[src/rtl/write_back_pkg.sv]
// rtl/write_back_pkg.sv - shared widths and the commit-trace entry type
package Constants;
  localparam int WIDTH          = 32;
  localparam int REG_ADDR_WIDTH = 5;
endpackage

package Trace;
  import Constants::*;

  localparam int TRACE_DEPTH = 4;

  typedef struct packed {
    logic [WIDTH-1:0]          pc;
    logic [REG_ADDR_WIDTH-1:0] rd_address;
    logic [WIDTH-1:0]          rd_data;
  } trace_entry_t;
endpackage

[src/rtl/write_back_trace_fifo.sv]
// rtl/write_back_trace_fifo.sv - synchronous FIFO of commit-trace entries
module trace_fifo
  import Trace::*;
#(
  parameter int DEPTH = Trace::TRACE_DEPTH,
  localparam int PW   = $clog2(DEPTH),
  localparam int LW   = PW + 1
) (
  input  logic         clk,
  input  logic         rst,
  input  logic         push,
  input  trace_entry_t push_entry,
  input  logic         pop,
  output trace_entry_t head_entry,
  output logic         full,
  output logic         empty,
  output logic [LW-1:0] level
);

  trace_entry_t      mem [DEPTH];
  logic [PW-1:0]     head_q;
  logic [PW-1:0]     tail_q;
  logic [LW-1:0]     level_q;

  // Callers only push when there is room (or a pop frees one) and only pop when non-empty.
  assign full       = (level_q == LW'(DEPTH));
  assign empty      = (level_q == '0);
  assign level      = level_q;
  // Zeroed head while empty so consumers never see stale data.
  assign head_entry = empty ? '0 : mem[head_q];

  // Entry storage: written at the tail, never reset.
  always_ff @(posedge clk) begin
    if (push) begin
      mem[tail_q] <= push_entry;
    end
  end

  // Pointers wrap naturally; the occupancy counter tells full from empty.
  always_ff @(posedge clk or posedge rst) begin
    if (rst) begin
      head_q  <= '0;
      tail_q  <= '0;
      level_q <= '0;
    end else begin
      if (push) begin
        tail_q <= tail_q + PW'(1);
      end
      if (pop) begin
        head_q <= head_q + PW'(1);
      end
      case ({push, pop})
        2'b10:   level_q <= level_q + LW'(1);
        2'b01:   level_q <= level_q - LW'(1);
        default: level_q <= level_q;
      endcase
    end
  end

endmodule

[src/rtl/write_back.sv]
// rtl/write_back.sv - write-back stage: register-file bus, commit trace, retire counter
module write_back
  import Constants::*;
  import Trace::*;
#(
  parameter int TRACE_DEPTH = Trace::TRACE_DEPTH
) (
  input  logic                        clk,
  input  logic                        rst,
  input  logic [WIDTH-1:0]            pc_me,
  input  logic                        load_me,
  input  logic [WIDTH-1:0]            read_data_me,
  input  logic                        alu_mode_me,
  input  logic [WIDTH-1:0]            alu_result_me,
  input  logic                        rd_me,
  input  logic [REG_ADDR_WIDTH-1:0]   rd_address_me,
  output logic                        rd_wb,
  output logic [REG_ADDR_WIDTH-1:0]   rd_address_wb,
  output logic [WIDTH-1:0]            rd_data_wb,
  output logic                        trace_valid,
  input  logic                        trace_ready,
  output logic [WIDTH-1:0]            trace_pc,
  output logic [REG_ADDR_WIDTH-1:0]   trace_rd_address,
  output logic [WIDTH-1:0]            trace_rd_data,
  output logic [$clog2(TRACE_DEPTH):0] trace_level,
  output logic [31:0]                 retired_count,
  output logic                        overflow
);

  logic         commit;
  logic         fifo_push;
  logic         fifo_pop;
  logic         fifo_full;
  logic         fifo_empty;
  trace_entry_t push_entry;
  trace_entry_t head_entry;
  logic [31:0]  retired_q;
  logic         overflow_q;
  logic         unused_alu_mode;

  // alu_mode_me is carried for visibility only; selection keys off load_me.
  assign unused_alu_mode = alu_mode_me;

  // Writes to r0 are architecturally invisible, so they are not committed.
  assign commit        = rd_me && (rd_address_me != '0);
  assign rd_wb         = commit;
  assign rd_address_wb = rd_address_me;
  assign rd_data_wb    = load_me ? read_data_me : alu_result_me;

  // A full FIFO still accepts a push when the head leaves in the same cycle.
  assign fifo_pop   = trace_valid && trace_ready;
  assign fifo_push  = commit && (!fifo_full || fifo_pop);
  assign push_entry = '{pc: pc_me, rd_address: rd_address_me, rd_data: rd_data_wb};

  trace_fifo #(
    .DEPTH (TRACE_DEPTH)
  ) u_trace_fifo (
    .clk        (clk),
    .rst        (rst),
    .push       (fifo_push),
    .push_entry (push_entry),
    .pop        (fifo_pop),
    .head_entry (head_entry),
    .full       (fifo_full),
    .empty      (fifo_empty),
    .level      (trace_level)
  );

  assign trace_valid      = !fifo_empty;
  assign trace_pc         = head_entry.pc;
  assign trace_rd_address = head_entry.rd_address;
  assign trace_rd_data    = head_entry.rd_data;

  // Count every commit, including those the trace had to drop; remember any drop.
  always_ff @(posedge clk or posedge rst) begin
    if (rst) begin
      retired_q  <= '0;
      overflow_q <= 1'b0;
    end else begin
      if (commit) begin
        retired_q <= retired_q + 32'd1;
      end
      if (commit && !fifo_push) begin
        overflow_q <= 1'b1;
      end
    end
  end

  assign retired_count = retired_q;
  assign overflow      = overflow_q;

endmodule

[config.mk]
export PLATFORM = asap7
export DESIGN_NAME = write_back
export DESIGN_NICKNAME = d
export VERILOG_FILES = /design/src/rtl/write_back_pkg.sv /design/src/rtl/write_back_trace_fifo.sv /design/src/rtl/write_back.sv
export SDC_FILE = /design/constraint.sdc
export NUM_CORES = 1
export LEC_CHECK = 0
export BUFFER_PORTS_ARGS = -buffer_cell BUFx2_ASAP7_75t_R
export CAP_MARGIN = 20
export CORE_UTILIZATION = 43
export CORNER = TC
export CTS_BUF_LIST = BUFx8_ASAP7_75t_R
export CTS_CLUSTER_DIAMETER = 20
export DETAILED_ROUTE_END_ITERATION = 16
export HOLD_SLACK_MARGIN = 8.0
export MAX_ROUTING_LAYER = M5
export REMOVE_ABC_BUFFERS = 1
export SLEW_MARGIN = 20
export SYNTH_ARGS = -nofsm -noshare
export SYNTH_HDL_FRONTEND = slang
export SYNTH_HIERARCHICAL = 1
export SYNTH_MINIMUM_KEEP_SIZE = 0
export SYNTH_SLANG_ARGS = --single-unit
[constraint.sdc]
# times in ps, capacitances in fF
create_clock -name clk -period 690 [get_ports clk]
set_clock_uncertainty 10 [all_clocks]
set_input_delay 34.5 -clock clk [delete_from_list [all_inputs] [get_ports clk]]
set_output_delay 34.5 -clock clk [all_outputs]
set_load 2 [all_outputs]
==> results of run 1 <==
## synth_stat cells (4+ instances only)
library cell | instances | share of area [%]
BUFx3 | 25 | 0.97
BUFx12f | 30 | 3.5
BUFx4f | 8 | 0.41
NAND2x1 | 139 | 5.4
OA211x2 | 138 | 7.1
DFFHQNx1 | 276 | 36
XNOR2x1 | 20 | 1.6
AND5x1 | 11 | 0.57
BUFx2 | 53 | 1.7
INVx2 | 8 | 0.21
INVx1 | 180 | 3.5
OR4x1 | 6 | 0.27
NOR2x1 | 287 | 11
OA21x2 | 71 | 3.2
AND3x4 | 4 | 0.36
AND4x1 | 9 | 0.41
AO21x1 | 312 | 12
DFFASRHQNx1 | 40 | 6.7
BUFx6f | 13 | 0.84
AND3x1 | 8 | 0.31
AND2x2 | 37 | 1.4
NOR3x1 | 5 | 0.36
XNOR2x2 | 16 | 1.1
## power by group through the flow
stage	Sequential (mW)	Clock [mW]	Combinational, mW
3_3_place_gp	1.24	0	1.55
6_report	1.23	0.459	1.63
3_5_place_dp	1.25	0	1.56
4_1_cts	1.23	0.467	1.63
2_1_floorplan	1.28	0	1.19
5_1_grt	1.25	0.485	1.72
## path summary, 6_finish.rpt
path                                              startpoint                                  to  cells past startpoint  slack [ps]
min reg2reg                    retired_count[30]$_DFFE_PP0P_       retired_count[30]$_DFFE_PP0P_                      1          50
max                        u_trace_fifo/level[0]$_DFFE_PP0P_   u_trace_fifo/mem[0][52]$_DFFE_PP_                     12         161
max reg2reg                u_trace_fifo/level[0]$_DFFE_PP0P_   u_trace_fifo/mem[0][52]$_DFFE_PP_                     12         161
min in group clk                             read_data_me[9]    u_trace_fifo/mem[0][9]$_DFFE_PP_                      4          14
min                                                      rst  u_trace_fifo/tail_q[0]$_DFFE_PP0P_                      6          12
max in group asynchronous                                rst       retired_count[22]$_DFFE_PP0P_                      6         609
## final cells by class
class	instances	area [um^2]
well taps	168	4.899
flip-flops and latches	316	95.64
clock buffers	51	8.923
clock inverters	23	1.268
tie cells	40	1.750
inverters	190	8.486
fillers	2688	253.2
repair buffers	517	39.69
multi-input cells	1076	104.2
## state kept, by name (all words and copies together) (netlist names)
register,cells
u_trace_fifo/mem,276
retired_count,32
u_trace_fifo/level,3
u_trace_fifo/head_q,2
u_trace_fifo/tail_q,2
overflow,1
## kinds of logic after synthesis
kind of cell | share of synthesized area, %
AOI/OAI and AO/OA | 22.54
DFF | 42.47
xor gates and xnor gates | 2.693
and+or+nand+nor | 21.05
buffers and inverters | 11.21
other | 0.03885
## layer usage
metal | GRT usage [%] | part of all wire (%)
M2 | 20.71 | 41
M3 | 18.05 | 47
M4 | 3.056 | 8.4
M5 | 2.225 | 3.6
M6 | - | 0
M7 | - | 0
## what timing repair did
| action | CTS | global route |
|---|---|---|
| resized for setup | 0 | 0 |
| hold endpoints to repair | 324 | 0 |
| hold buffers | 247 | 0 |
| setup buffers | 0 | 0 |
## critical path, stage by stage (launching register included)
cell and delay [ps]:
DFFASRHQNx1 83, INVx2 16, OR3x1 21, INVx1 9, INVx1 10, AND2x2 34, NOR2x1 20, NOR2x1 41
AND3x4 92, BUFx3 72, NOR2x1 19, AO21x1 24, BUFx2 19
==> reports/metrics.cfg, run 1 <==
[pwr]
p_leak_nw = 216.0
intPower_mw = 2.162
pwr-share-comb_pct = 49.1
peakVddDrop_mv = 2.994
clockPowerShare_pct = 13.8
switching_share_pct = 34.85
p_switching_mw = 1.157
seqPwrFrac_pct = 37.0
total_power_mw = 3.319
p_per_area_nw_per_um2 = 12530

[clock_network]
cts_tree = built
h-tree-depth = 2
clockRootBuffer = BUFx8
clock-sinks = 316
clkLatencyLatePin_ps = 85
numCtsBuffers = 41
cts.clk_slew.worst_paths_ps = 16
cts_max_path_buffers = 3

[yosys]
seq_area_frac_synth_pct = 42.47
synth.cell_area_um2 = 225.2
synthArstFlopShare_pct = 12.66
syn_area_per_cell_um2 = 0.1315
ys_types = 34
ys_ff_latch = 316
synth-warning-count = 33
postSynthCellCount = 1713
synthFlopType = DFFHQNx1

[worst_setup_path]
cp_max_fo = 70
required_ps = 758
cp-end-kind = flop
cp.arrival_ps = 597
critPathLaunchType = flop
critical_path_class = reg2reg

[outcome]
outcome = finished, final reports clean

[cells_and_area]
area_growth_pct = 17.62
final_common_cell = BUFx2
nets = 2289
final_cells = 2381
layout_common_cells = BUFx2 (496), AO21x1 (312), NOR2x1 (287)
fin_area_um2 = 264.9
antenna_cells = 0
drive_gt1_share_pct = 38.91
utilization_pct = 51.13

[route]
m4_length_um = 389
first_pass_iters = 4
antenna_left = 0
vias_per_cell = 6.635
wire_per_inst_um = 1.946
dr_total_vias = 15798
drt_iter0_drc = 257
dr_wl_m3_mm = 2.161
drc_errors = 0
routed_wl_mm = 4.634
wl_m2_mm = 1.915

[sta]
maxSlewViolCount = 0
whs_ps = 12.23
setup_ws_ps = 161.3
worst_slew_pin_slew_ps = 231.3
setup_tns_ps = 0
rsz0062_at_grt = no
max_freq_mhz = 1892
slew_headroom_pct = 27.71
min_period_over_period_pct = 76.62
setup_violations = 0
min_period_ps = 528.7
finalHoldViolations = 0

[die]
initial_core_util_pct = 43.47
die_h_um = 24.88
design.die.area_um2 = 619.2
row_count = 84
die_w_um = 24.88
ios = 251
core_um2 = 518.1

[global_route]
grtUsageTotal_pct = 11.75
grt_max_degree = 141
grt_pass1_wl_mm = 7.372
grt_pass1_vias = 15028
grt_overflow_total = 0

[run]
cap_violations = 0

[placement]
gp_congestion = 0.6010
dpl-instance-area_um2 = 235.4
dp.cells = 2057
dp_hpwl_mm = 2.740
post-place-ws_ps = 196.6
io_buffers = 249

[min_path]
hold_path_class = in2async

No activity file was read; power rests on OpenSTA's default activity.
==> inputs of run 2 (changes only) <==
--- a/config.mk
+++ b/config.mk
@@ -14,6 +14,7 @@
 export DETAILED_ROUTE_END_ITERATION = 16
 export HOLD_SLACK_MARGIN = 8.0
 export MAX_ROUTING_LAYER = M5
+export PLACE_DENSITY = 0.67
 export REMOVE_ABC_BUFFERS = 1
 export SLEW_MARGIN = 20
 export SYNTH_ARGS = -nofsm -noshare
==> constraint.sdc (replaced) <==
# times in ps, capacitances in fF
create_clock -name clk -period 450 [get_ports clk]
set_clock_uncertainty 10 [all_clocks]
set_input_delay 22.5 -clock clk [delete_from_list [all_inputs] [get_ports clk]]
set_output_delay 22.5 -clock clk [all_outputs]
set_load 2 [all_outputs]
==> reports/metrics.cfg, run 2 (synthesis results as in run 1) <==
[worst_setup_path]
r2r_cells = 12  ; unchanged
required_ps = 518  ; was 758 ps
cp-end-kind = flop  ; unchanged
r2r-start = u_trace_fifo/level[1]$_DFFE_PP0P_  ; was u_trace_fifo/level[0]$_DFFE_PP0P_
cpPeakStageDelay_ps = 75  ; was 92 ps
worstSetupEndpoint = u_trace_fifo/mem[1][51]$_DFFE_PP_  ; was u_trace_fifo/mem[0][52]$_DFFE_PP_
critical_path_class = reg2reg  ; unchanged
cp.arrival_ps = 495  ; was 597 ps
r2r_end = u_trace_fifo/mem[1][51]$_DFFE_PP_  ; was u_trace_fifo/mem[0][52]$_DFFE_PP_
r2r_slack_ps = 23  ; was 161 ps
path_cells = INVx2 > OR3x1 > INVx1 > INVx1 > AND2x2 > NOR2x1 > NOR2x2 > AND3x4 > BUFx3 > NOR2x1 > AO21x1 > BUFx2  ; was INVx2 > OR3x1 > INVx1 > INVx1 > AND2x2 > NOR2x1 > NOR2x1 > AND3x4 > BUFx3 > NOR2x1 > AO21x1 > BUFx2
critPathSlowestCell = DFFASRHQNx1  ; was AND3x4
cp_max_fo = 22  ; was 70
critPathLaunchType = flop  ; unchanged
crit_path_start = u_trace_fifo/level[1]$_DFFE_PP0P_  ; was u_trace_fifo/level[0]$_DFFE_PP0P_

[clock_network]
cts.clk_slew.worst_paths_ps = 15  ; was 16 ps
numCtsBuffers = 40  ; was 41
h-tree-depth = 2  ; unchanged
cts_max_path_buffers = 3  ; unchanged
cts_tree = built  ; unchanged
clock-sinks = 316  ; unchanged
clockRootBuffer = BUFx8  ; unchanged
clkLatencyLatePin_ps = 85  ; about the same

[route]
drt_iter0_drc = 274  ; was 257
routed_wl_mm = 4.840  ; was 4.634 mm
drc_errors = 0  ; unchanged
first_pass_iters = 4  ; unchanged
wire_per_inst_um = 1.944  ; was 1.946 um
dr_total_vias = 16341  ; was 15,798
vias_per_cell = 6.563  ; was 6.635
antenna_left = 0  ; unchanged

[cells_and_area]
fin_area_um2 = 272.0  ; was 264.9 um^2
layout_common_cells = BUFx2 (589), AO21x1 (312), NOR2x1 (286)  ; was BUFx2 (496), AO21x1 (312), NOR2x1 (287)
largest_reg_flops = 276  ; unchanged
area_growth_pct = 20.78  ; was 17.62%
n_fill_cell = 2598  ; was 2,688
final_common_cell = BUFx2  ; unchanged
antenna_cells = 0  ; unchanged
largest-register = u_trace_fifo/mem  ; unchanged
drive_gt1_share_pct = 41.82  ; was 38.91%
nets = 2403  ; was 2,289

[pwr]
clockPowerShare_pct = 12.8  ; was 13.8%
p_leak_nw = 223.1  ; was 216.0 nW
pwr-share-comb_pct = 50.1  ; was 49.1%
p_switching_mw = 1.799  ; was 1.157 mW
switching_share_pct = 35.21  ; was 34.85%
total_power_mw = 5.108  ; was 3.319 mW
p_per_area_nw_per_um2 = 18780  ; was 12,530 nW/um^2
seqPwrFrac_pct = 37.1  ; was 37.0%
peakVddDrop_mv = 4.332  ; was 2.994 mV
intPower_mw = 3.309  ; was 2.162 mW

[die]
die_w_um = 24.88  ; unchanged
initial_core_util_pct = 43.47  ; unchanged
die_h_um = 24.88  ; unchanged
ios = 251  ; unchanged
design.die.area_um2 = 619.2  ; unchanged
core_um2 = 518.1  ; unchanged
row_count = 84  ; unchanged

[sta]
maxSlewViolCount = 0  ; unchanged
finalHoldViolations = 0  ; unchanged
min_period_ps = 426.9  ; was 528.7 ps
whs_ps = 11.60  ; was 12.23 ps
slew_headroom_pct = 40.90  ; was 27.71%
setup_tns_ps = 0  ; unchanged
worst_slew_pin_slew_ps = 189.1  ; was 231.3 ps
rsz0062_at_grt = no  ; unchanged
setup_ws_ps = 23.08  ; was 161.3 ps
max_freq_mhz = 2342  ; was 1892 MHz
min_period_over_period_pct = 94.87  ; was 76.62%
setup_violations = 0  ; unchanged

[global_route]
grt_pass1_wl_mm = 7.574  ; was 7.372 mm
grt_pass1_vias = 15808  ; was 15,028
grtUsageTotal_pct = 12.01  ; was 11.75%
grt_max_degree = 71  ; was 141
grt_overflow_total = 0  ; unchanged

[run]
cap_violations = 0  ; unchanged

[placement]
io_buffers = 249  ; unchanged
dpl-instance-area_um2 = 237.6  ; was 235.4 um^2
gp_congestion = 0.5718  ; was 0.6010
dp_hpwl_mm = 2.954  ; was 2.740 mm
post-place-ws_ps = 29.95  ; was 196.6 ps

[outcome]
outcome = finished, final reports clean  ; unchanged

[min_path]
worstHoldStart = read_data_me[24]
hold_path_class = in2reg  ; was in2async

-- run 2: worst max-delay path, delay by kind of cell (launching register included) --
kind	cells	cell delay [ps]
buffers and inverters	5	111
AND/OR/NAND/NOR	6	185
flip-flops	1	75
AO/OA/AOI/OAI	1	24
-- run 2: cell type report --
cell class	count	area [um^2]	share of cell area, %
tap	168	4.899	1.801
multi-input combinational	1078	104.5	38.41
clock inverter	22	1.166	0.4288
tie	40	1.750	0.6433
inverter	190	8.486	3.120
sequential	316	95.64	35.16
timing repair buffer	630	47.52	17.47
clock buffer	46	8.048	2.959
-- run 2: layer usage --
| metal | vias to the layer above | routed length [um] | track usage (%) |
|---|---|---|---|
| M6 | 0 | 0 | - |
| M7 | - | 0 | - |
| M1 | 6702 | - | - |
| M3 | 786 | 2346 | 19.05 |
| M5 | 0 | 174 | 2.389 |
| M2 | 8653 | 1930 | 20.69 |
| M4 | 200 | 389 | 2.723 |
-- run 2: power by group through the flow --
stage | registers [mW] | logic [mW] | clock network [mW]
after CTS | 1.89 | 2.56 | 0.664
after global routing | 1.92 | 2.69 | 0.693
after global placement | 1.91 | 2.39 | 0
final | 1.89 | 2.56 | 0.656
after detailed placement | 1.92 | 2.40 | 0
after floorplan | 1.94 | 1.71 | 0
-- run 2: per-stage QoR --
stage	std cells	util, %
3_3_place_gp	2079	45.87
2_1_floorplan	1622	-
6_report	2490	52.50
5_1_grt	2490	52.50
3_5_place_dp	2079	45.87
4_1_cts	2487	52.43
-- run 2: worst min-delay path by stage --
stage | end | cells past startpoint
6_report | u_trace_fifo/mem[1][24]$_DFFE_PP_ | 5
5_1_grt | u_trace_fifo/mem[1][24]$_DFFE_PP_ | 5
4_1_cts | u_trace_fifo/mem[1][5]$_DFFE_PP_ | 5
3_5_place_dp | u_trace_fifo/level[2]$_DFFE_PP0P_ | 2
3_3_place_gp | u_trace_fifo/level[1]$_DFFE_PP0P_ | 2
2_1_floorplan | u_trace_fifo/head_q[0]$_DFFE_PP0P_ | 1
-- run 2: timing repair --
action / CTS / global route
endpoints found under the setup margin: 0 / 13
hold buffers: 340 / 0
gates resized for setup: 0 / 1
endpoints found under the hold margin: 310 / 0
setup buffers: 0 / 1
==> inputs of run 3 (changes only) <==
--- a/config.mk
+++ b/config.mk
@@ -16,6 +16,7 @@
 export MAX_ROUTING_LAYER = M5
 export PLACE_DENSITY = 0.67
 export REMOVE_ABC_BUFFERS = 1
+export SETUP_SLACK_MARGIN = 30.0
 export SLEW_MARGIN = 20
 export SYNTH_ARGS = -nofsm -noshare
 export SYNTH_HDL_FRONTEND = slang
==> reports/metrics.cfg, run 3 (synthesis results as in run 1) <==
[clock_network]
clkLatencyLatePin_ps = 85  ; about the same
cts_max_path_buffers = 3  ; unchanged
cts_tree = built  ; unchanged
clock-sinks = 316  ; unchanged
numCtsBuffers = 40  ; unchanged
cts.clk_slew.worst_paths_ps = 15  ; about the same
h-tree-depth = 2  ; unchanged
clockRootBuffer = BUFx8  ; unchanged

[sta]
min_period_over_period_pct = 90.21  ; was 94.87%
max_freq_mhz = 2463  ; was 2342 MHz
setup_tns_ps = 0  ; unchanged
maxSlewViolCount = 0  ; unchanged
worst_slew_pin_slew_ps = 177.2  ; was 189.1 ps
finalHoldViolations = 0  ; unchanged
rsz0062_at_grt = no  ; unchanged
setup_ws_ps = 44.05  ; was 23.08 ps
slew_headroom_pct = 44.64  ; was 40.90%
min_period_ps = 405.9  ; was 426.9 ps
setup_violations = 0  ; unchanged

[worst_setup_path]
critPathLaunchType = flop  ; unchanged
required_ps = 510  ; was 518 ps
cp_max_fo = 30  ; was 22
r2r_cells = 11  ; was 12
r2r-start = u_trace_fifo/level[1]$_DFFE_PP0P_  ; unchanged
r2r_slack_ps = 44  ; was 23 ps
critical_path_class = reg2reg  ; unchanged
cp.arrival_ps = 466  ; was 495 ps
cp-end-kind = flop  ; unchanged
r2r_end = u_trace_fifo/mem[2][29]$_DFFE_PP_  ; was u_trace_fifo/mem[1][51]$_DFFE_PP_

[route]
dr_total_vias = 16207  ; was 16,341
drt_iter0_drc = 290  ; was 274
antenna_left = 0  ; unchanged
drc_errors = 0  ; unchanged
m4_length_um = 377  ; was 389 um
vias_per_cell = 6.570  ; was 6.563
wl_m2_mm = 1.954  ; was 1.930 mm
wire_per_inst_um = 1.964  ; was 1.944 um
first_pass_iters = 4  ; unchanged
routed_wl_mm = 4.846  ; was 4.840 mm
dr_wl_m3_mm = 2.338  ; was 2.346 mm

[placement]
gp_congestion = 0.5718  ; unchanged
dp.cells = 2079  ; unchanged
dp_hpwl_mm = 2.954  ; unchanged
post-place-ws_ps = 29.95  ; unchanged
io_buffers = 249  ; unchanged

[cells_and_area]
register_area_um2 = 95.64  ; unchanged
nets = 2380  ; was 2,403
final_cells = 2467  ; was 2,490
final_common_cell = BUFx2  ; unchanged
multiInputGateArea_um2 = 104.5  ; unchanged
n_fill_cell = 2591  ; was 2,598
drive_gt1_share_pct = 41.24  ; was 41.82%
antenna_cells = 0  ; unchanged
largest_reg_flops = 276  ; unchanged
layout_common_cells = BUFx2 (553), AO21x1 (312), NOR2x1 (286)  ; was BUFx2 (589), AO21x1 (312), NOR2x1 (286)
largest-register = u_trace_fifo/mem  ; unchanged
area_growth_pct = 20.18  ; was 20.78%

[die]
die_w_um = 24.88  ; unchanged
row_count = 84  ; unchanged
ios = 251  ; unchanged
initial_core_util_pct = 43.47  ; unchanged
die_h_um = 24.88  ; unchanged
design.die.area_um2 = 619.2  ; unchanged
core_um2 = 518.1  ; unchanged

[global_route]
grtUsageTotal_pct = 12.20  ; was 12.01%
grt_pass1_wl_mm = 7.644  ; was 7.574 mm
grt_overflow_total = 0  ; unchanged
grt_max_degree = 71  ; unchanged
grt_pass1_vias = 15690  ; was 15,808

[pwr]
p_leak_nw = 222.7  ; was 223.1 nW
total_power_mw = 5.062  ; was 5.108 mW
p_per_area_nw_per_um2 = 18700  ; was 18,780 nW/um^2
peakVddDrop_mv = 4.166  ; was 4.332 mV

[min_path]
hold_path_class = in2reg  ; unchanged
worstHoldStart = read_data_me[24]  ; unchanged
whs_endpoint = u_trace_fifo/mem[1][24]$_DFFE_PP_  ; unchanged
hold_depth = 5  ; unchanged

[run]
cap_violations = 0  ; unchanged

[outcome]
outcome = finished, final reports clean  ; unchanged

-- run 3: cell types whose count changed in the layout (fill, tap and decap cells not counted), sizes merged --
cell,before,now
BUF,676,653
-- run 3: layout make-up --
cell class	instances	area share [%]
inverters	190	3.135
tie cells	40	0.6465
clock buffers	46	2.974
clock inverters	22	0.4310
flip-flops and latches	316	35.34
well taps	168	1.810
repair buffers	607	17.06
multi-input cells	1078	38.61
-- run 3: worst max-delay path by stage --
stage | from | endpoint | slack (ps) | depth (start not counted)
6_report | u_trace_fifo/level[1]$_DFFE_PP0P_ | u_trace_fifo/mem[2][29]$_DFFE_PP_ | 44 | 11
5_1_grt | u_trace_fifo/level[1]$_DFFE_PP0P_ | u_trace_fifo/mem[0][24]$_DFFE_PP_ | 34 | 11
4_1_cts | u_trace_fifo/level[0]$_DFFE_PP0P_ | u_trace_fifo/mem[0][35]$_DFFE_PP_ | 34 | 12
3_5_place_dp | u_trace_fifo/level[0]$_DFFE_PP0P_ | u_trace_fifo/mem[0][16]$_DFFE_PP_ | 30 | 11
3_3_place_gp | u_trace_fifo/level[0]$_DFFE_PP0P_ | u_trace_fifo/mem[0][18]$_DFFE_PP_ | 27 | 11
2_1_floorplan | u_trace_fifo/head_q[0]$_DFFE_PP0P_ | trace_pc[11] | -696 | 4
-- run 3: what timing repair did --
action | CTS | global route
setup endpoints to repair | 16 | 163
pin swaps | 2 | 1
resized for setup | 1 | 1
setup buffers | 2 | 12
hold endpoints to repair | 310 | 0
hold buffers | 304 | 0
cloned | 2 | 0
-- run 3: metal layers --
layer | part of all wire (%) | global-route usage, %
M3 | 48 | 19.36
M4 | 7.8 | 2.729
M5 | 3.6 | 2.415
M7 | 0 | -
M2 | 40 | 21.05
M6 | 0 | -
-- run 3: per-stage QoR --
stage / utilization (%) / instance area [um^2] / hold WS [ps]
after CTS: 52.02 / 269.5 / 8.001
after detailed placement: 45.87 / 237.6 / 30.37
after floorplan: - / 210.1 / 6.080
final: 52.24 / 270.6 / 11.38
after global placement: 45.87 / 237.6 / 29.33
after global routing: 52.24 / 270.6 / 8.779
-- run 3: worst max-delay path: stages, from the launching register on --
cell and delay, ps:
DFFASRHQNx1 74, INVx2 16, OR3x1 37, INVx1 12, INVx1 10, AND2x2 30
NOR2x1 24, NOR2x2 27, AND3x4 55, BUFx10 45, NOR2x1 17, AO21x1 19
-- run 3: report_power, final --
part,switching (mW),internal [mW]
logic,1.17,1.35
clock network,0.299,0.356
registers,0.320,1.57
total,1.79,3.28
